This run uses the IHP SG13G2 PDK with a modified .lib file. The gates' delay, capacitance and power values were changed, so the results differ from those of the original IHP SG13G2. The other PDK files (.lef, .gds, wire RC) are unchanged.

<file path="config.mk">
export PLATFORM = ihp-sg13g2
export DESIGN_NAME = dmem_requester_flat
export DESIGN_NICKNAME = d
export VERILOG_FILES = /design/src/rtl/dmem_requester_pkg.sv /design/src/rtl/dmem_requester_if.sv /design/src/rtl/dmem_requester.sv /design/src/flat_wrapper.sv
export SDC_FILE = /design/constraint.sdc
export NUM_CORES = 1
export LEC_CHECK = 0
export BUFFER_PORTS_ARGS = -buffer_cell sg13g2_buf_2
export CORE_MARGIN = 24
export CORE_UTILIZATION = 54
export CTS_CLUSTER_DIAMETER = 80
export DETAILED_ROUTE_END_ITERATION = 12
export GPL_ROUTABILITY_DRIVEN = 0
export HOLD_SLACK_MARGIN = 0.03
export LIB_FILES = /design/modified/sg13g2_stdcell_typ_1p20V_25C.lib
export PLACE_DENSITY = 0.95
export SLEW_MARGIN = 15
export SYNTH_ARGS = -nofsm -noshare
export SYNTH_HDL_FRONTEND = slang
export SYNTH_SLANG_ARGS = --single-unit
export TNS_END_PERCENT = 1
</file>
<file path="constraint.sdc">
create_clock -name clk -period 5.9 [get_ports clk]
set_input_delay 1.475 -clock clk [delete_from_list [all_inputs] [get_ports clk]]
set_output_delay 1.475 -clock clk [all_outputs]
set_load 0.01 [all_outputs]
</file>
<file path="src/rtl/dmem_requester_pkg.sv">
// Shared types for the data-memory requester: FSM states, thread id and latched request.
package dmem_requester_pkg;

  // Width of the retry and backoff counters; both parameters are bounded to 15.
  localparam int unsigned CntW = 4;

  typedef logic [2:0] trd_t;

  typedef enum logic [2:0] {
    StIdle,
    StIssue,
    StWait,
    StBackoff,
    StDone
  } state_e;

  typedef struct packed {
    logic        wr;
    logic [31:0] addr;
    logic [31:0] wdata;
    trd_t        trd;
  } mem_req_t;

endpackage

</file>
<file path="src/rtl/dmem_requester_if.sv">
// Data-memory bus between the requester (master) and the memory responder (slave).
// Response signals are registered by the memory and valid the cycle after a strobe.
interface dmem_requester_if;
  import dmem_requester_pkg::*;

  logic [31:0] d_addr;
  logic [31:0] d_wr_data;
  logic        d_rd;
  logic        d_wr;
  trd_t        d_trd;
  logic [31:0] d_rd_data;
  logic        d_miss;
  logic        d_segfault;

  modport master (
    output d_addr,
    output d_wr_data,
    output d_rd,
    output d_wr,
    output d_trd,
    input  d_rd_data,
    input  d_miss,
    input  d_segfault
  );

  modport slave (
    input  d_addr,
    input  d_wr_data,
    input  d_rd,
    input  d_wr,
    input  d_trd,
    output d_rd_data,
    output d_miss,
    output d_segfault
  );

endinterface

</file>
<file path="src/rtl/dmem_requester.sv">
// Initiator side of the data-memory interface. Accepts one load/store at a time, issues it,
// retries on miss after a fixed backoff, and returns the result plus per-thread exception
// pulses (segfault or retry exhaustion). All outputs are registered.
module dmem_requester
  import dmem_requester_pkg::*;
#(
  parameter int unsigned RETRY_DELAY = 4,
  parameter int unsigned MAX_RETRY   = 7
) (
  input  logic             clk,
  input  logic             rst_n,
  // Pipeline request
  input  logic             req_valid,
  output logic             req_ready,
  input  logic             req_wr,
  input  logic [31:0]      req_addr,
  input  logic [31:0]      req_wdata,
  input  trd_t             req_trd,
  // Pipeline response
  output logic             resp_valid,
  output logic [31:0]      resp_rdata,
  output trd_t             resp_trd,
  output logic             resp_err,
  // Memory bus
  dmem_requester_if.master dmem,
  // Exception pulses to the CSR block, qualified by resp_trd
  output logic             seg_exp,
  output logic             to_exp
);

  localparam logic [CntW-1:0] MaxRetry    = CntW'(MAX_RETRY);
  localparam logic [CntW-1:0] BackoffLast = CntW'(RETRY_DELAY - 1);

  state_e              state_q;
  mem_req_t            req_q;
  logic [CntW-1:0]     retry_q;
  logic [CntW-1:0]     backoff_q;
  logic                rd_q;
  logic                wr_q;

  // req_q is zeroed on return to idle, so the address/data/thread lines read 0 there.
  assign dmem.d_addr    = req_q.addr;
  assign dmem.d_wr_data = req_q.wdata;
  assign dmem.d_trd     = req_q.trd;
  assign dmem.d_rd      = rd_q;
  assign dmem.d_wr      = wr_q;

  // Request FSM: latch, strobe, sample response, back off or complete.
  always_ff @(posedge clk) begin
    if (!rst_n) begin
      state_q    <= StIdle;
      req_q      <= '0;
      retry_q    <= '0;
      backoff_q  <= '0;
      rd_q       <= 1'b0;
      wr_q       <= 1'b0;
      req_ready  <= 1'b1;
      resp_valid <= 1'b0;
      resp_rdata <= '0;
      resp_trd   <= '0;
      resp_err   <= 1'b0;
      seg_exp    <= 1'b0;
      to_exp     <= 1'b0;
    end else begin
      unique case (state_q)
        StIdle: begin
          if (req_valid) begin
            req_q     <= '{wr: req_wr, addr: req_addr, wdata: req_wdata, trd: req_trd};
            rd_q      <= ~req_wr;
            wr_q      <= req_wr;
            req_ready <= 1'b0;
            state_q   <= StIssue;
          end
        end

        StIssue: begin
          // Strobe lasts exactly one cycle.
          rd_q    <= 1'b0;
          wr_q    <= 1'b0;
          state_q <= StWait;
        end

        StWait: begin
          if (dmem.d_segfault) begin
            // Segfault takes priority over a simultaneous miss; never retried.
            resp_valid <= 1'b1;
            resp_rdata <= '0;
            resp_trd   <= req_q.trd;
            resp_err   <= 1'b1;
            seg_exp    <= 1'b1;
            state_q    <= StDone;
          end else if (dmem.d_miss && (retry_q < MaxRetry)) begin
            retry_q   <= retry_q + 1'b1;
            backoff_q <= '0;
            state_q   <= StBackoff;
          end else if (dmem.d_miss) begin
            resp_valid <= 1'b1;
            resp_rdata <= '0;
            resp_trd   <= req_q.trd;
            resp_err   <= 1'b1;
            to_exp     <= 1'b1;
            state_q    <= StDone;
          end else begin
            resp_valid <= 1'b1;
            resp_rdata <= req_q.wr ? 32'h0 : dmem.d_rd_data;
            resp_trd   <= req_q.trd;
            resp_err   <= 1'b0;
            state_q    <= StDone;
          end
        end

        StBackoff: begin
          // RETRY_DELAY silent cycles, then re-issue the same strobe.
          if (backoff_q == BackoffLast) begin
            rd_q    <= ~req_q.wr;
            wr_q    <= req_q.wr;
            state_q <= StIssue;
          end else begin
            backoff_q <= backoff_q + 1'b1;
          end
        end

        StDone: begin
          resp_valid <= 1'b0;
          resp_rdata <= '0;
          resp_trd   <= '0;
          resp_err   <= 1'b0;
          seg_exp    <= 1'b0;
          to_exp     <= 1'b0;
          req_q      <= '0;
          retry_q    <= '0;
          backoff_q  <= '0;
          req_ready  <= 1'b1;
          state_q    <= StIdle;
        end

        default: begin
          state_q   <= StIdle;
          req_ready <= 1'b1;
        end
      endcase
    end
  end

endmodule
</file>
<file path="src/flat_wrapper.sv">
// flat-port wrapper written by rule: the top's interface ports become plain ports
module dmem_requester_flat import dmem_requester_pkg::*;
#(
  parameter int unsigned RETRY_DELAY = 4,
  parameter int unsigned MAX_RETRY   = 7
)
  (clk, rst_n, req_valid, req_ready, req_wr, req_addr, req_wdata, req_trd, resp_valid, resp_rdata, resp_trd, resp_err, seg_exp, to_exp, dmem_d_addr, dmem_d_wr_data, dmem_d_rd, dmem_d_wr, dmem_d_trd, dmem_d_rd_data, dmem_d_miss, dmem_d_segfault);
  dmem_requester_if dmem_i ();
  input  logic clk;
  input  logic rst_n;
  input  logic req_valid;
  output logic req_ready;
  input  logic req_wr;
  input  logic [31:0] req_addr;
  input  logic [31:0] req_wdata;
  input  trd_t req_trd;
  output logic resp_valid;
  output logic [31:0] resp_rdata;
  output trd_t resp_trd;
  output logic resp_err;
  output logic seg_exp;
  output logic to_exp;
  output wire logic [$bits(dmem_i.d_addr)-1:0] dmem_d_addr;
  output wire logic [$bits(dmem_i.d_wr_data)-1:0] dmem_d_wr_data;
  output wire logic [$bits(dmem_i.d_rd)-1:0] dmem_d_rd;
  output wire logic [$bits(dmem_i.d_wr)-1:0] dmem_d_wr;
  output wire logic [$bits(dmem_i.d_trd)-1:0] dmem_d_trd;
  input wire logic [$bits(dmem_i.d_rd_data)-1:0] dmem_d_rd_data;
  input wire logic [$bits(dmem_i.d_miss)-1:0] dmem_d_miss;
  input wire logic [$bits(dmem_i.d_segfault)-1:0] dmem_d_segfault;
  assign dmem_d_addr = dmem_i.d_addr;
  assign dmem_d_wr_data = dmem_i.d_wr_data;
  assign dmem_d_rd = dmem_i.d_rd;
  assign dmem_d_wr = dmem_i.d_wr;
  assign dmem_d_trd = dmem_i.d_trd;
  assign dmem_i.d_rd_data = dmem_d_rd_data;
  assign dmem_i.d_miss = dmem_d_miss;
  assign dmem_i.d_segfault = dmem_d_segfault;
  dmem_requester #(.RETRY_DELAY(RETRY_DELAY), .MAX_RETRY(MAX_RETRY)) u_core (.clk(clk), .rst_n(rst_n), .req_valid(req_valid), .req_ready(req_ready), .req_wr(req_wr), .req_addr(req_addr), .req_wdata(req_wdata), .req_trd(req_trd), .resp_valid(resp_valid), .resp_rdata(resp_rdata), .resp_trd(resp_trd), .resp_err(resp_err), .dmem(dmem_i), .seg_exp(seg_exp), .to_exp(to_exp));
endmodule
</file>
<file path="ihp-sg13g2_excerpts/config.mk">
# Excerpt of ihp-sg13g2/config.mk
# A value set with ?= is a default, which the design's own settings replace.
export DONT_USE_CELLS += \
sg13g2_lgcp_1 \
sg13g2_sighold \
sg13g2_slgcp_1 \
sg13g2_dfrbp_2
export MIN_ROUTING_LAYER    ?= Metal2
export MAX_ROUTING_LAYER    ?= Metal5
</file>
<file path="ihp-sg13g2_excerpts/tech.lef">
# Excerpt of ihp-sg13g2/lef/sg13g2_tech.lef
LAYER Metal2
  TYPE ROUTING ;
  DIRECTION VERTICAL ;
  PITCH 0.48 ;
  WIDTH 0.20 ;
END Metal2
LAYER Metal3
  TYPE ROUTING ;
  DIRECTION HORIZONTAL ;
  PITCH 0.42 ;
  WIDTH 0.20 ;
END Metal3
LAYER Metal4
  TYPE ROUTING ;
  DIRECTION VERTICAL ;
  PITCH 0.48 ;
  WIDTH 0.20 ;
END Metal4
LAYER Metal5
  TYPE ROUTING ;
  DIRECTION HORIZONTAL ;
  PITCH 0.42 ;
  WIDTH 0.20 ;
END Metal5
# Excerpt of ihp-sg13g2/lef/sg13g2_stdcell.lef
SITE CoreSite
  CLASS CORE ;
  SIZE 0.48 BY 3.78 ;
END CoreSite
</file>
<file path="ihp-sg13g2_excerpts/setRC.tcl">
# Excerpt of ihp-sg13g2/setRC.tcl
# kohm/um and pF/um, for estimates until the routed wires are extracted.
set_layer_rc -layer Metal2 -resistance 2.53519E-03 -capacitance 1.69121E-04
set_layer_rc -layer Metal3 -resistance 1.54329E-03 -capacitance 1.82832E-04
set_layer_rc -layer Metal4 -resistance 6.31424E-04 -capacitance 1.66454E-04
set_layer_rc -layer Metal5 -resistance 6.84051E-04 -capacitance 8.57431E-05
set_wire_rc -signal -resistance 2.07259E-03 -capacitance 1.73072E-04
set_wire_rc -clock -resistance 2.48603E-03 -capacitance 1.44812E-04
</file>
<file path="ihp-sg13g2_excerpts/modified/cells.lib">
/* Modified .lib (not the original IHP SG13G2 values) */
/* Excerpt of the modified library that the flow read. It holds, for a selection of cell families,
   the type with the most instances after synthesis of the first run. It also covers part of the
   worst setup path after synthesis of the first run. Some of that path's arcs have their delay
   table, with only the index points near the path's slews and loads. Of an arc's conditions, only
   those that set its delay on the path are kept. Further tables are examples, with their first few
   index points only. Other cells, attributes and tables are omitted. */
/* /design/modified/sg13g2_stdcell_typ_1p20V_25C.lib (modified) */
library (sg13g2_stdcell_typ_1p20V_25C) {
  delay_model : table_lookup;
  capacitive_load_unit (1,pf);
  leakage_power_unit : "1pW";
  time_unit : "1ns";
  voltage_unit : "1V";
  nom_voltage : 1.2;
  power_lut_template (POWER_7x7ds1) {
    variable_1 : input_transition_time;
    variable_2 : total_output_net_capacitance;
  }
  lu_table_template (TIMING_DELAY_7x7ds1) {
    variable_1 : input_net_transition;
    variable_2 : total_output_net_capacitance;
  }
  power_lut_template (passive_POWER_7x1ds1) {
    variable_1 : input_transition_time;
  }
  cell (sg13g2_a21oi_2) {
    area : 14.5152;
    pin (Y) {
      direction : "output";
      function : "!((A1*A2)+B1)";
      max_capacitance : 0.6;
      timing () {
        related_pin : "A2";
        timing_sense : negative_unate;
        timing_type : combinational;
        cell_rise (TIMING_DELAY_7x7ds1) {
          index_1 ("0.174, 0.3294");
          index_2 ("0.001, 0.0468, 0.078");
          values ( \
            "0.163546, 0.426775, 0.584866", \
            "0.199024, 0.511838, 0.679873" \
          );
        }
      }
    }
    pin (A1) {
      direction : "input";
      capacitance : 0.00732443;
    }
    pin (A2) {
      direction : "input";
      capacitance : 0.00766115;
    }
    pin (B1) {
      direction : "input";
      capacitance : 0.00710654;
    }
  }
  cell (sg13g2_a22oi_1) {
    area : 10.8486;
    cell_leakage_power : 188.856;
    pin (Y) {
      direction : "output";
      function : "!((A1*A2)+(B1*B2))";
      max_capacitance : 0.3;
    }
    pin (A1) {
      direction : "input";
      capacitance : 0.00391055;
    }
    pin (A2) {
      direction : "input";
      capacitance : 0.00390057;
    }
    pin (B1) {
      direction : "input";
      capacitance : 0.00382772;
    }
    pin (B2) {
      direction : "input";
      capacitance : 0.00379939;
    }
  }
  cell (sg13g2_and3_1) {
    area : 12.7008;
    cell_leakage_power : 287.458;
    pin (X) {
      direction : "output";
      function : "(A*B*C)";
      max_capacitance : 0.3;
      timing () {
        related_pin : "A";
        timing_sense : positive_unate;
        timing_type : combinational;
        cell_rise (TIMING_DELAY_7x7ds1) {
          index_1 ("0.0186, 0.0966, 0.174");
          index_2 ("0.001, 0.0234");
          values ( \
            "0.156427, 0.287984", \
            "0.211758, 0.344203", \
            "0.252037, 0.387153" \
          );
        }
      }
    }
    pin (A) {
      direction : "input";
      capacitance : 0.00332179;
    }
    pin (B) {
      direction : "input";
      capacitance : 0.00329388;
    }
    pin (C) {
      direction : "input";
      capacitance : 0.00330445;
    }
  }
  cell (sg13g2_buf_1) {
    area : 7.2576;
    cell_leakage_power : 153.341;
    pin (X) {
      direction : "output";
      function : "A";
      max_capacitance : 0.3;
      timing () {
        related_pin : "A";
        timing_sense : positive_unate;
        timing_type : combinational;
        cell_rise (TIMING_DELAY_7x7ds1) {
          index_1 ("0.0966, 0.174");
          index_2 ("0.0234, 0.039");
          values ( \
            "0.238765, 0.3086", \
            "0.273246, 0.342949" \
          );
        }
      }
      internal_power () {
        related_pin : "A";
        rise_power (POWER_7x7ds1) {
          index_1 ("0.0186, 0.0966, 0.174");
          index_2 ("0.001, 0.0234, 0.039");
          values ( \
            "0.00645729, 0.00692059, 0.0069087", \
            "0.00615065, 0.00653039, 0.00661718", \
            "0.00619358, 0.00647215, 0.00648189" \
          );
        }
      }
    }
    pin (A) {
      direction : "input";
      capacitance : 0.00224076;
    }
  }
  cell (sg13g2_dfrbpq_1) {
    area : 48.9888;
    cell_leakage_power : 1041.45;
    pin (Q) {
      direction : "output";
      function : "IQ";
      max_capacitance : 0.3;
      timing () {
        related_pin : "CLK";
        timing_sense : non_unate;
        timing_type : rising_edge;
        cell_rise (TIMING_DELAY_7x7ds1) {
          index_1 ("0.0186, 0.0966, 0.174");
          index_2 ("0.001, 0.0234, 0.039");
          values ( \
            "0.229779, 0.325687, 0.389362", \
            "0.285008, 0.381762, 0.445607", \
            "0.322741, 0.419318, 0.483146" \
          );
        }
      }
    }
    pin (CLK) {
      direction : "input";
      capacitance : 0.00329592;
      internal_power () {
        rise_power (passive_POWER_7x1ds1) {
          index_1 ("0.0186, 0.0966, 0.174");
          values ( \
            "0.0108259, 0.0104473, 0.0104732" \
          );
        }
      }
    }
    pin (D) {
      direction : "input";
      capacitance : 0.00168935;
    }
    pin (RESET_B) {
      direction : "input";
      capacitance : 0.00605313;
    }
    ff (IQ,IQN) {
      clear : "RESET_B'";
      clocked_on : "CLK";
      next_state : "D";
    }
  }
  cell (sg13g2_inv_1) {
    area : 5.4432;
    cell_leakage_power : 144.277;
    pin (Y) {
      direction : "output";
      function : "!(A)";
      max_capacitance : 0.3;
      timing () {
        related_pin : "A";
        timing_sense : negative_unate;
        timing_type : combinational;
        cell_rise (TIMING_DELAY_7x7ds1) {
          index_1 ("0.0186, 0.0966");
          index_2 ("0.001, 0.0234, 0.039");
          values ( \
            "0.0296132, 0.122252, 0.184517", \
            "0.0573601, 0.183426, 0.248172" \
          );
        }
      }
    }
    pin (A) {
      direction : "input";
      capacitance : 0.00266673;
    }
  }
  cell (sg13g2_nand2_1) {
    area : 7.2576;
    cell_leakage_power : 155.179;
    pin (Y) {
      direction : "output";
      function : "!(A*B)";
      max_capacitance : 0.3;
      timing () {
        related_pin : "B";
        timing_sense : negative_unate;
        timing_type : combinational;
        cell_fall (TIMING_DELAY_7x7ds1) {
          index_1 ("0.0966, 0.174, 0.3294, 0.6408");
          index_2 ("0.001, 0.0234");
          values ( \
            "0.085363, 0.236036", \
            "0.105779, 0.280793", \
            "0.132036, 0.354048", \
            "0.166917, 0.468032" \
          );
        }
      }
      internal_power () {
        related_pin : "B";
        rise_power (POWER_7x7ds1) {
          index_1 ("0.0186, 0.0966, 0.174");
          index_2 ("0.001, 0.0234");
          values ( \
            "0.0033184, 0.00356939", \
            "0.00305888, 0.00333781", \
            "0.00325679, 0.0032329" \
          );
        }
      }
    }
    pin (A) {
      direction : "input";
      capacitance : 0.0026262;
    }
    pin (B) {
      direction : "input";
      capacitance : 0.00271009;
    }
  }
  cell (sg13g2_nor2_1) {
    area : 7.2576;
    cell_leakage_power : 183.261;
    pin (Y) {
      direction : "output";
      function : "!(A+B)";
      max_capacitance : 0.3;
    }
    pin (A) {
      direction : "input";
      capacitance : 0.00343597;
    }
    pin (B) {
      direction : "input";
      capacitance : 0.00329854;
    }
  }
  cell (sg13g2_nor2b_1) {
    area : 9.072;
    pin (Y) {
      direction : "output";
      function : "!(A+!B_N)";
      max_capacitance : 0.3;
      timing () {
        related_pin : "B_N";
        timing_sense : positive_unate;
        timing_type : combinational;
        cell_rise (TIMING_DELAY_7x7ds1) {
          index_1 ("0.0186, 0.0966");
          index_2 ("0.001, 0.0234");
          values ( \
            "0.0905822, 0.256031", \
            "0.132841, 0.298601" \
          );
        }
      }
    }
    pin (A) {
      direction : "input";
      capacitance : 0.00330353;
    }
    pin (B_N) {
      direction : "input";
      capacitance : 0.0025605;
    }
  }
  cell (sg13g2_o21ai_1) {
    area : 9.072;
    cell_leakage_power : 367.256;
    pin (Y) {
      direction : "output";
      function : "!((A1+A2)*B1)";
      max_capacitance : 0.3;
      timing () {
        related_pin : "B1";
        timing_sense : negative_unate;
        timing_type : combinational;
        when : "(!A1 * A2)";
        cell_rise (TIMING_DELAY_7x7ds1) {
          index_1 ("0.0186, 0.0966");
          index_2 ("0.001, 0.0234");
          values ( \
            "0.0503257, 0.199417", \
            "0.0959846, 0.282732" \
          );
        }
      }
    }
    pin (A1) {
      direction : "input";
      capacitance : 0.00364127;
    }
    pin (A2) {
      direction : "input";
      capacitance : 0.00360785;
    }
    pin (B1) {
      direction : "input";
      capacitance : 0.0034664;
    }
  }
  cell (sg13g2_or3_2) {
    area : 14.5152;
    cell_leakage_power : 274.32;
    pin (X) {
      direction : "output";
      function : "(A+B+C)";
      max_capacitance : 0.6;
      timing () {
        related_pin : "A";
        timing_sense : positive_unate;
        timing_type : combinational;
        cell_rise (TIMING_DELAY_7x7ds1) {
          index_1 ("0.0186, 0.0966, 0.174");
          index_2 ("0.001, 0.0468, 0.078");
          values ( \
            "0.118405, 0.23552, 0.305364", \
            "0.18801, 0.306248, 0.37589", \
            "0.237878, 0.359342, 0.428782" \
          );
        }
      }
    }
    pin (A) {
      direction : "input";
      capacitance : 0.00289597;
    }
    pin (B) {
      direction : "input";
      capacitance : 0.00282412;
    }
    pin (C) {
      direction : "input";
      capacitance : 0.00268432;
    }
  }
  cell (sg13g2_tiehi) {
    area : 7.2576;
    cell_leakage_power : 80.7119;
    pin (L_HI) {
      direction : "output";
      function : "1";
    }
  }
  cell (sg13g2_xor2_1) {
    area : 14.5152;
    cell_leakage_power : 436.168;
    pin (X) {
      direction : "output";
      function : "(A^B)";
      max_capacitance : 0.3;
      timing () {
        related_pin : "A";
        timing_sense : non_unate;
        timing_type : combinational;
        cell_rise (TIMING_DELAY_7x7ds1) {
          index_1 ("0.0186, 0.0966");
          index_2 ("0.001, 0.0234, 0.039");
          values ( \
            "0.0728205, 0.236427, 0.348481", \
            "0.108301, 0.277471, 0.389889" \
          );
        }
      }
    }
    pin (A) {
      direction : "input";
      capacitance : 0.00712413;
    }
    pin (B) {
      direction : "input";
      capacitance : 0.00636816;
    }
  }
}
</file>
# results with the modified .lib
# The excerpt's cells in the synthesized netlist of the first run

Cells by type:

| cell             | number | total area (um^2) |
|---|---|---|
| dfrbpq_1         | 121    | 5927.6 |
| nand2_1          | 98     | 711.2 |
| buf_1            | 89     | 645.9 |
| nor2_1           | 58     | 420.9 |
| a22oi_1          | 45     | 488.2 |
| o21ai_1          | 43     | 390.1 |
| inv_1            | 37     | 201.4 |
| and3_1           | 4      | 50.8 |
| nor2b_1          | 3      | 27.2 |
| xor2_1           | 2      | 29.0 |
| a21oi_2          | 1      | 14.5 |
| or3_2            | 1      | 14.5 |
| tiehi            | 1      | 7.3 |
| other types (17) | 75     | 852.8 |
| all cells        | 578    | 9781.5 |

# Cell delays on the worst setup path before layout of the first run

Ideal clock, no wire load.

Path kind: input-to-reg
Arrival at the input port: 1.4750 ns

Arc by arc:

| cell    | arc    | edge in and out | input slew (ns) | load capacitance (pF) | arc delay (ns) | output arrival (ns) |
|---|---|---|---|---|---|---|
| nor2b_1 | B_N->Y | rise->rise      | 0.0000          | 0.0090                | 0.1398         | 1.6148 |
| nand3_1 | C->Y   | rise->fall      | 0.1162          | 0.0172                | 0.2727         | 1.8875 |
| a21oi_2 | A2->Y  | fall->rise      | 0.2384          | 0.0124                | 0.2492         | 2.1367 |
| buf_1   | A->X   | rise->rise      | 0.1706          | 0.0282                | 0.2930         | 2.4297 |
| nand2_1 | B->Y   | rise->fall      | 0.1981          | 0.0034                | 0.1291         | 2.5588 |
| o21ai_1 | B1->Y  | fall->rise      | 0.0763          | 0.0017                | 0.0895         | 2.6483 |

Arrival: 2.6483 ns
Required time: 5.6834 ns
Path slack: 3.0351 ns

# results with the modified .lib
==> reports/qor.yml, run 1 <==
status: "complete, but fails checks"
violations: "fanout limit"
dp_cells: 852
grt_max_degree: 17
crit_start: "dmem_d_miss"
start_util: 0.566
crit_buf_inv: 4
synth-xor-area-share: 0.00297
synth.area.top_cells: "dfrbpq_1, nand2_1, buf_1"
final.setup_skew_ns: 0.0243
cts.repair.resized: 0
slowest_stage: "a21oi_2"
combPwrFrac: 0.082
crit_top_cell: "buf_1"
worstPathCellList: "buf_2 -> nor2b_1 -> nand3_1 -> a21oi_2 -> buf_1 -> buf_1 -> buf_1 -> nand2_1 -> o21ai_1"
synth_top_area_frac: 0.606
clk_path_buf_depth: 3
path_depth: 9
clockPowerShare: 0.370
irDropWorstVdd_uv: 4700
seq_power_share: 0.548
syn_avg_cell_area_um2: 16.9
slew_headroom: 0.679
cts_tree: "built"
fin_area_um2: 13000
firstDrtPassIters: 4
setup_ws_ns: 2.62
drc: 0
drive_above_1_share: 0.304
row_count: 34
r2r_start: "u_core.state_q[1]"
rrSetupSlack_ns: 2.93
fin_crit_ns: 3.28
drt-wirelength-per-cell_um: 25.7
antenna_found_initial: 0
grt_usage: 0.0928
yosys-mux-area-fraction: 0
powerDensity_nw_per_um2: 160
die_h_um: 183
setup_violations: 0
fmax_ghz: 0.305
netSwitchingPower_mw: 0.366
drt-initial-drc-count: 213
final_core_util: 0.750
cts.hold.buffers_added: 0
dieArea_um2: 33300
worstPathRequired_ns: 6.37
via_count: 4576
htree_levels: 5
swShare: 0.176
final_max_slew_viol_count: 0
hpwl_mm: 18.8
dr_wl_metal3_mm: 10.5
syn-cell-area_um2: 9780
finalCritPeriodShare: 0.556
rsz0062_at_grt: "false"
setup_tns_ns: 0
yosysSeqAreaShare: 0.606
finalPower_mw: 2.08
coreArea_um2: 17300
cp_slowest_stage_delay_ns: 0.37
top_layer_used: "Metal4"
layout.nets: 1008
reg2regPathDepth: 7
drv_fanout: 1
hold_violations: 0
synth_common_cells: "dfrbpq_1, nand2_1, buf_1"
postCtsSetupBuffers: 0
p_int_mw: 1.71
grt_pass1_wl_mm: 34.8
synthSimpleGateAreaFrac: 0.146
portBuffers: 213
yosys_warnings: 1
wl_metal2_mm: 12.4
area_growth_pct: 32.4
critPathArrivalTime_ns: 3.75
num_antenna_cells: 0
hold_slack_ns: 0.478
yosys_register_bits: 121
setup.worst_path.end: "u_core.resp_rdata[21]"
p_leak_nw: 550
clk_latency_ns: 0.74
fillers: 784
final_cells: 908
synth_comb_area_leader: "simple AND/OR/NAND/NOR gates"
synth_top_area_cell: "dfrbpq_1"
grt_pass1_vias: 4843
ys_types: 30
nWellTaps: 0
cp_max_fo: 8
worstSetupEndpointType: "register"
gr-total-overflow: 0
synth_compound_area_frac: 0.131
viasPerCell: 5.04
criticalPathCategory: "primary input to register"
synthCells: 578
drtAntennaViolNets: 0
post-place-ws_ns: 1.89
die_w_um: 183
cts_sinks: 121
drv_cap: 0
wl_metal4_um: 422
cts_root_buf: "buf_4"
ios: 214
dpl_cell_area_um2: 12000
worst_pin_slew_ns: 0.805
synth_most_common_cell: "dfrbpq_1"
clk_pin_slew_ns: 0.06
cts-buffers-inserted: 49
hold_class: "register to register"
drt-total-wl_mm: 23.3
r2r-end: "u_core.dmem.d_addr[25]"
start_kind: "primary input"
critPathTopFamily: "buffers and inverters"
ys.flop_type: "dfrbpq_1"
[registers in the layout, indices dropped and copies added, names as in the netlist, 3 cells and up]
signal / flops
u_core.resp_rdata: 32
u_core.dmem.d_addr: 32
u_core.state_q: 3
u_core.backoff_q: 4
u_core.retry_q: 4
u_core.resp_trd: 3
u_core.dmem.d_trd: 3
u_core.dmem.d_wr_data: 32
[logic make-up after synthesis]
kind of cell           Yosys count
AND/OR/NAND/NOR                185
other                            1
XOR/XNOR                         2
AO/OA/AOI/OAI                  130
flip-flops                     121
buffers and inverters          139
[tightest hold or removal path, cell delays in order (launching register included)]
cell	delay, ns
dfrbpq_1	0.28
nand2_1	0.06
o21ai_1	0.08
[cell usage in the layout, fill, tap and decap left out, drive strengths merged, types with 5 or more instances in the layout]
cell / Yosys / routed
nor2: 59 / 59
o21ai: 43 / 43
nand2: 98 / 98
nor3: 5 / 5
dfrbpq: 121 / 121
inv: 38 / 38
nand3: 7 / 7
buf: 101 / 311
tiehi: 1 / 121
a22oi: 45 / 45
a21oi: 38 / 38
[how the worst min path moves through the flow]
stage                          startpoint                     to  slack [ns]  cells past startpoint
floorplan               u_core.retry_q[3]      u_core.retry_q[3]        0.43                      2
global placement     u_core.resp_rdata[2]   u_core.resp_rdata[2]        0.45                      2
detailed placement  u_core.resp_rdata[11]  u_core.resp_rdata[11]        0.46                      2
CTS                 u_core.resp_rdata[11]  u_core.resp_rdata[11]        0.48                      2
global route        u_core.resp_rdata[28]  u_core.resp_rdata[28]        0.50                      2
finish              u_core.resp_rdata[28]  u_core.resp_rdata[28]        0.48                      2
[per-layer routing]
metal   global-route usage  up-vias
Metal5                   0        -
Metal4                   0        0
Metal3               0.148       98
Metal2               0.232     2015
Metal1                   -     2463
[area by class of cell]
cell class / instances / area [µm²] / share of cell area
clock buffer: 56 / 958 / 0.0739
multi-input combinational: 317 / 2750 / 0.212
sequential: 121 / 5930 / 0.458
tie: 121 / 878 / 0.0678
inverter: 38 / 209 / 0.0161
timing repair buffer: 255 / 2240 / 0.173
[power by group through the flow]
stage	logic (mW)	clock network, mW	registers, mW
after global routing	0.186	0.821	1.14
after CTS	0.168	0.774	1.14
after floorplan	0.111	0	1.15
after detailed placement	0.167	0	1.16
final	0.170	0.768	1.14
after global placement	0.162	0	1.16
(Power assumes the default switching activity.)
==> run 2: changes to the inputs <==
--- a/config.mk
+++ b/config.mk
@@ -7,13 +7,13 @@
 export LEC_CHECK = 0
 export BUFFER_PORTS_ARGS = -buffer_cell sg13g2_buf_2
 export CORE_MARGIN = 24
-export CORE_UTILIZATION = 54
+export CORE_UTILIZATION = 51
 export CTS_CLUSTER_DIAMETER = 80
 export DETAILED_ROUTE_END_ITERATION = 12
 export GPL_ROUTABILITY_DRIVEN = 0
 export HOLD_SLACK_MARGIN = 0.03
 export LIB_FILES = /design/modified/sg13g2_stdcell_typ_1p20V_25C.lib
-export PLACE_DENSITY = 0.95
+export PLACE_DENSITY = 0.94
 export SLEW_MARGIN = 15
 export SYNTH_ARGS = -nofsm -noshare
 export SYNTH_HDL_FRONTEND = slang
==> constraint.sdc (replaced) <==
create_clock -name clk -period 3.26 [get_ports clk]
set_input_delay 0.815 -clock clk [delete_from_list [all_inputs] [get_ports clk]]
set_output_delay 0.815 -clock clk [all_outputs]
set_load 0.01 [all_outputs]
# results with the modified .lib
==> run 2 against run 1 <==
Effect of this change:
- the run still ends with fanout limit unresolved
- final area rose by 0.43%
- non-clock buffer count rose by 4
- hold slack got worse by 0.095 ns
- worst setup slack got worse by 2.2 ns
- utilization fell by 3.9 points
- die area rose by 4.3%
==> reports/qor.yml, run 2 (synthesized netlist as in run 1, its figures left out) <==
criticalPathCategory: "register to register"
nWellTaps: 0  # unchanged
drive_above_1_share: 0.310  # +0.00634
dr_wl_metal3_mm: 9.91  # -5.7%
slowest_stage: "nand2_1"
multi_input_area_um2: 2750  # unchanged
portBuffers: 213  # unchanged
hpwl_mm: 18.5  # -1.5%
status: "complete, but fails checks"
critPathTopFamily: "simple AND/OR/NAND/NOR gates"
ios: 214  # unchanged
die_h_um: 187  # +2.1%
fmax_ghz: 0.354
setup_violations: 0  # unchanged
irDropWorstVdd_uv: 5130  # +9.3%
crit_buf_inv: 3  # -1
finalCritPeriodShare: 0.865
worst_pin_slew_ns: 0.478  # -0.327 ns
clk_path_buf_depth: 3  # unchanged
finalPower_mw: 3.75  # +81%
gr-total-overflow: 0  # unchanged
coreArea_um2: 18300  # +5.9%
final_common_cell: "buf_2"
drt-wirelength-per-cell_um: 25.4  # -1.0%
cp_max_fo: 8  # unchanged
hold_class: "primary input to register"
dieArea_um2: 34800  # +4.3%
worstSetupEndpointType: "register"
start_util: 0.535  # -0.0315
drc: 0  # unchanged
wl_metal2_mm: 12.5  # +1.0%
htree_levels: 5  # unchanged
cts_tree: "built"
setup_tns_ns: 0  # unchanged
drtAntennaViolNets: 0  # unchanged
final.setup_skew_ns: 0.0158  # -0.00853 ns
wl_metal4_um: 760  # +80%
area_growth_pct: 33.0
fin_crit_ns: 2.82
hold_violations: 0  # unchanged
firstDrtPassIters: 5  # +1
layout.nets: 1012  # +0.40%
drt-total-wl_mm: 23.2  # -0.59%
drt-initial-drc-count: 321  # +51%
p_leak_nw: 634  # +15%
critPathArrivalTime_ns: 3.34  # -0.41 ns
row_count: 35  # +2.9%
regArea_um2: 5930  # unchanged
clk_pin_slew_ns: 0.06  # about the same
grt_pass1_vias: 4638  # -4.2%
cts_sinks: 121  # unchanged
final_max_slew_viol_count: 0  # unchanged
final_core_util: 0.711  # -0.0386
powerDensity_nw_per_um2: 288  # +80%
cp_slowest_stage_delay_ns: 0.44  # +0.07 ns
antenna_found_initial: 0  # unchanged
cts-buffers-inserted: 49  # unchanged
dpl_cell_area_um2: 12100  # +0.47%
fillers: 847  # +8.0%
postCtsSetupBuffers: 0  # unchanged
slew_headroom: 0.809  # +0.130
viasPerCell: 5.06  # +0.50%
layout_common_cells: "buf_2, dfrbpq_1, tiehi"
cts.hold.buffers_added: 0  # unchanged
rsz0062_at_grt: "false"
die_w_um: 187  # +2.1%
clk_latency_ns: 0.73  # about the same
worstPathRequired_ns: 3.78  # -2.59 ns
grt_max_degree: 17  # unchanged
violations: "fanout limit"
drv_cap: 0  # unchanged
fin_area_um2: 13000  # +0.43%
num_antenna_cells: 0  # unchanged
grt_pass1_wl_mm: 33.5  # -3.7%
dp_cells: 856  # +0.47%
worstPathCellList: "buf_1 -> nor2_1 -> nand2_1 -> nor2_2 -> buf_2 -> buf_1 -> a22oi_1 -> nor2_1"
grt_usage: 0.0879  # -0.00489
start_kind: "register"
cts_root_buf: "buf_4"
drv_fanout: 1  # unchanged
via_count: 4619  # +0.94%
final_cells: 912  # +0.44%
cts.repair.resized: 0  # unchanged
[run 2: power breakdown]
group	internal (mW)	switching [mW]	total, mW
Sequential	2.03	0.0251	2.06
Clock	0.917	0.467	1.39
Combinational	0.146	0.163	0.309
Total	3.10	0.655	3.75
[run 2: through the flow]
stage / hold WS, ns / worst slack [ns]
after floorplan: 0.426 / 1.06
after global placement: 0.446 / 0.503
after detailed placement: 0.459 / 0.357
after CTS: 0.357 / 0.449
after global routing: 0.334 / 0.192
final: 0.383 / 0.439
[run 2: routing by layer]
layer | part of all wire | global-route usage
Metal3 | 0.43 | 0.132
Metal4 | 0.033 | 0.000391
Metal5 | 0 | 0
Metal2 | 0.54 | 0.230
[run 2: worst min-delay path, cell delays in order]
cell     delay, ns
buf_2         0.09
nand2_1       0.05
a21oi_1       0.09
[run 2: worst paths after layout]
path | cells after the start | startpoint | slack, ns | end
hold / removal | 3 | req_addr[21] | 0.38 | u_core.dmem.d_addr[21]
hold reg to reg | 2 | u_core.dmem.d_wr | 0.48 | u_core.dmem.d_wr
setup / recovery | 8 | u_core.state_q[1] | 0.44 | u_core.dmem.d_wr_data[17]
setup reg to reg | 8 | u_core.state_q[1] | 0.44 | u_core.dmem.d_wr_data[17]
[run 2: layout make-up]
type	count	share of cell area
clock buffers	56	0.0736
inverters	38	0.0160
multi-input cells	317	0.211
flip-flops and latches	121	0.456
tie cells	121	0.0675
repair buffers	259	0.176
==> run 3: changes to the inputs <==
--- a/config.mk
+++ b/config.mk
@@ -5,6 +5,7 @@
 export SDC_FILE = /design/constraint.sdc
 export NUM_CORES = 1
 export LEC_CHECK = 0
+export ABC_AREA = 1
 export BUFFER_PORTS_ARGS = -buffer_cell sg13g2_buf_2
 export CORE_MARGIN = 24
 export CORE_UTILIZATION = 51
@@ -13,7 +14,7 @@
 export GPL_ROUTABILITY_DRIVEN = 0
 export HOLD_SLACK_MARGIN = 0.03
 export LIB_FILES = /design/modified/sg13g2_stdcell_typ_1p20V_25C.lib
-export PLACE_DENSITY = 0.94
+export PLACE_DENSITY = 0.93
 export SLEW_MARGIN = 15
 export SYNTH_ARGS = -nofsm -noshare
 export SYNTH_HDL_FRONTEND = slang
# results with the modified .lib
==> run 3 against run 2 <==
Effect of this change:
- sequential power increased by 5%
- synthesized cell count increased by 11%
- first-iteration DRC count increased by 17%
- non-clock buffer count increased by 13
- maximum frequency increased by 22%
- final cell count increased by 7.7%
- final area increased by 9.1%
- clock skew decreased by 0.0067 ns
- clock power increased by 68%
- wire length increased by 10%
- global-route usage increased by 0.45 points
- the flow still finishes with violations (fanout limit)
- utilization increased by 0.32 points
==> reports/qor.yml, run 3 <==
holdPathEnd: "u_core.retry_q[3]"
synth_most_common_cell: "dfrbpq_1"
grt_pass1_vias: 5300  # +14%
cp_slowest_stage_delay_ns: 0.37  # -0.07 ns
num_antenna_cells: 0  # unchanged
powerDensity_nw_per_um2: 356  # +24%
final_common_cell: "buf_2"
combPwrFrac: 0.109  # +0.027
synth_top_area_cell: "dfrbpq_1"
critPathTopFamily: "buffers and inverters"
worst_pin_slew_ns: 0.391  # -0.0864 ns
die_h_um: 190  # +2.1%
rrSetupSlack_ns: 0.95  # +0.51 ns
cp_max_fo: 8  # unchanged
start_util: 0.521  # -0.0139
postCtsSetupBuffers: 0  # unchanged
final_max_slew_viol_count: 0  # unchanged
finalPower_mw: 5.06  # +35%
wl_metal4_mm: 1.13  # +49%
synth.area.top_cells: "dfrbpq_1, nor2_1, buf_1"
area_growth_pct: 37.2
syn-cell-area_um2: 10400  # +5.8%
slowest_stage: "dfrbpq_1"
criticalPathCategory: "register to register"
dr_wl_metal3_mm: 10.4  # +5.3%
cts_tree: "built"
wl_metal2_mm: 13.9  # +11%
cts-buffers-inserted: 49  # unchanged
dpl_cell_area_um2: 12600  # +4.5%
coreArea_um2: 19900  # +8.7%
critPathArrivalTime_ns: 2.71  # -0.63 ns
drv_cap: 0  # unchanged
start_kind: "register"
synth_common_cells: "dfrbpq_1, nor2_1, buf_1"
clk_latency_ns: 0.63  # -0.10 ns
syn_avg_cell_area_um2: 16.1  # -4.9%
whs_path_depth: 1  # -2
grt_pass1_wl_mm: 37.7  # +13%
p_leak_nw: 709  # +12%
final.setup_skew_ns: 0.00911  # -0.00670 ns
ios: 214  # unchanged
yosys_register_bits: 121  # unchanged
clk_path_buf_depth: 3  # unchanged
hold_violations: 0  # unchanged
r2r-end: "u_core.dmem.d_addr[30]"
synthCells: 643  # +11%
antenna_found_initial: 0  # unchanged
dp_cells: 926  # +8.2%
yosysSeqAreaShare: 0.573  # -0.0334
worstSetupEndpointType: "register"
drc: 0  # unchanged
cts_root_buf: "buf_8"
drtAntennaViolNets: 0  # unchanged
yosys_warnings: 1  # unchanged
setup_ws_ns: 0.948  # +0.510 ns
hold_class: "register to register"
drive_above_1_share: 0.287  # -0.0231
hpwl_mm: 19.4  # +4.8%
die_w_um: 190  # +2.1%
reg2regPathDepth: 8  # unchanged
status: "complete, but fails checks"
htree_levels: 5  # unchanged
netSwitchingPower_mw: 0.947  # +45%
fin_area_um2: 14200  # +9.1%
drt-total-wl_mm: 25.5  # +10%
ys.flop_type: "dfrbpq_1"
irDropWorstVdd_uv: 8200  # +60%
r2r_start: "u_core.state_q[0]"
swShare: 0.187  # +0.0127
setup_violations: 0  # unchanged
gr-total-overflow: 0  # unchanged
seq_power_share: 0.429  # -0.120
drt-initial-drc-count: 374  # +17%
firstDrtPassIters: 5  # unchanged
cts_sinks: 121  # unchanged
hold_slack_ns: 0.446  # +0.0626 ns
viasPerCell: 5.29  # +4.5%
fin_crit_ns: 2.31  # -0.510 ns
rsz0062_at_grt: "false"
portBuffers: 213  # unchanged
row_count: 37  # +5.7%
clk_pin_slew_ns: 0.04  # -0.02 ns
drv_fanout: 1  # unchanged
final_core_util: 0.715  # +0.00316
worstPathRequired_ns: 3.65  # -0.13 ns
post-place-ws_ns: 0.389  # +0.0326 ns
layout_common_cells: "buf_2, dfrbpq_1, tiehi"
setup_tns_ns: 0  # unchanged
violations: "fanout limit"
grt_usage: 0.0924  # +0.00445
finalCritPeriodShare: 0.709  # -0.156
p_int_mw: 4.11  # +33%
fillers: 888  # +4.8%
slew_headroom: 0.844  # +0.0345
dieArea_um2: 36300  # +4.3%
crit_buf_inv: 3  # unchanged
fmax_ghz: 0.433  # +22%
layout.nets: 1082  # +6.9%
synth_top_area_frac: 0.573  # -0.0334
hold_path.startpoint: "u_core.retry_q[3]"
ys_types: 27  # -10%
drt-wirelength-per-cell_um: 26.0  # +2.1%
via_count: 5196  # +12%
worstPathCellList: "nor2_2 -> nand2_2 -> inv_2 -> nor2_2 -> buf_1 -> buf_1 -> o21ai_1 -> a21oi_1"
grt_max_degree: 17  # unchanged
final_cells: 982  # +7.7%
cts.repair.resized: 0  # unchanged
clockPowerShare: 0.462  # +0.093
cts.hold.buffers_added: 0  # unchanged
nWellTaps: 0  # unchanged
[run 3: area by class of cell]
type | instances | area, µm² | share of cell area
flip-flops and latches | 121 | 5930 | 0.417
multi-input cells | 365 | 3150 | 0.222
repair buffers | 272 | 2360 | 0.166
clock buffers | 56 | 1610 | 0.113
tie cells | 121 | 878 | 0.0618
inverters | 47 | 278 | 0.0196
[run 3: routing by layer]
metal   GRT usage  share of wire
Metal2      0.242           0.55
Metal3      0.136           0.41
Metal4    0.00308          0.044
Metal5          0              0
[run 3: worst max-delay path by stage]
stage                            from                         to  slack [ns]  cells after the start
detailed placement              rst_n  u_core.dmem.d_wr_data[20]        0.39                      7
global route        u_core.state_q[0]     u_core.dmem.d_addr[30]        0.69                      8
floorplan                       rst_n      u_core.resp_rdata[19]        1.21                      9
global placement                rst_n  u_core.dmem.d_wr_data[14]        0.47                      7
CTS                 u_core.state_q[0]     u_core.dmem.d_addr[15]        0.95                      8
finish              u_core.state_q[0]     u_core.dmem.d_addr[30]        0.95                      8
[run 3: logic make-up (layout without fill, tap and decap cells)]
kind of cell	after synthesis	in the layout	share of synthesized area
buffers and inverters	156	375	0.123
xor gates and xnor gates	2	2	0.00280
and+or+nand+nor	264	264	0.207
other	1	121	0.000701
DFF	121	121	0.573
AOI/OAI and AO/OA	99	99	0.0943
[run 3: power by group through the flow]
stage / Combinational (mW) / Clock, mW / Sequential (mW)
6_report: 0.552 / 2.34 / 2.17
5_1_grt: 0.602 / 2.44 / 2.18
4_1_cts: 0.548 / 2.36 / 2.17
3_5_place_dp: 0.538 / 0 / 2.20
3_3_place_gp: 0.523 / 0 / 2.19
2_1_floorplan: 0.395 / 0 / 2.18
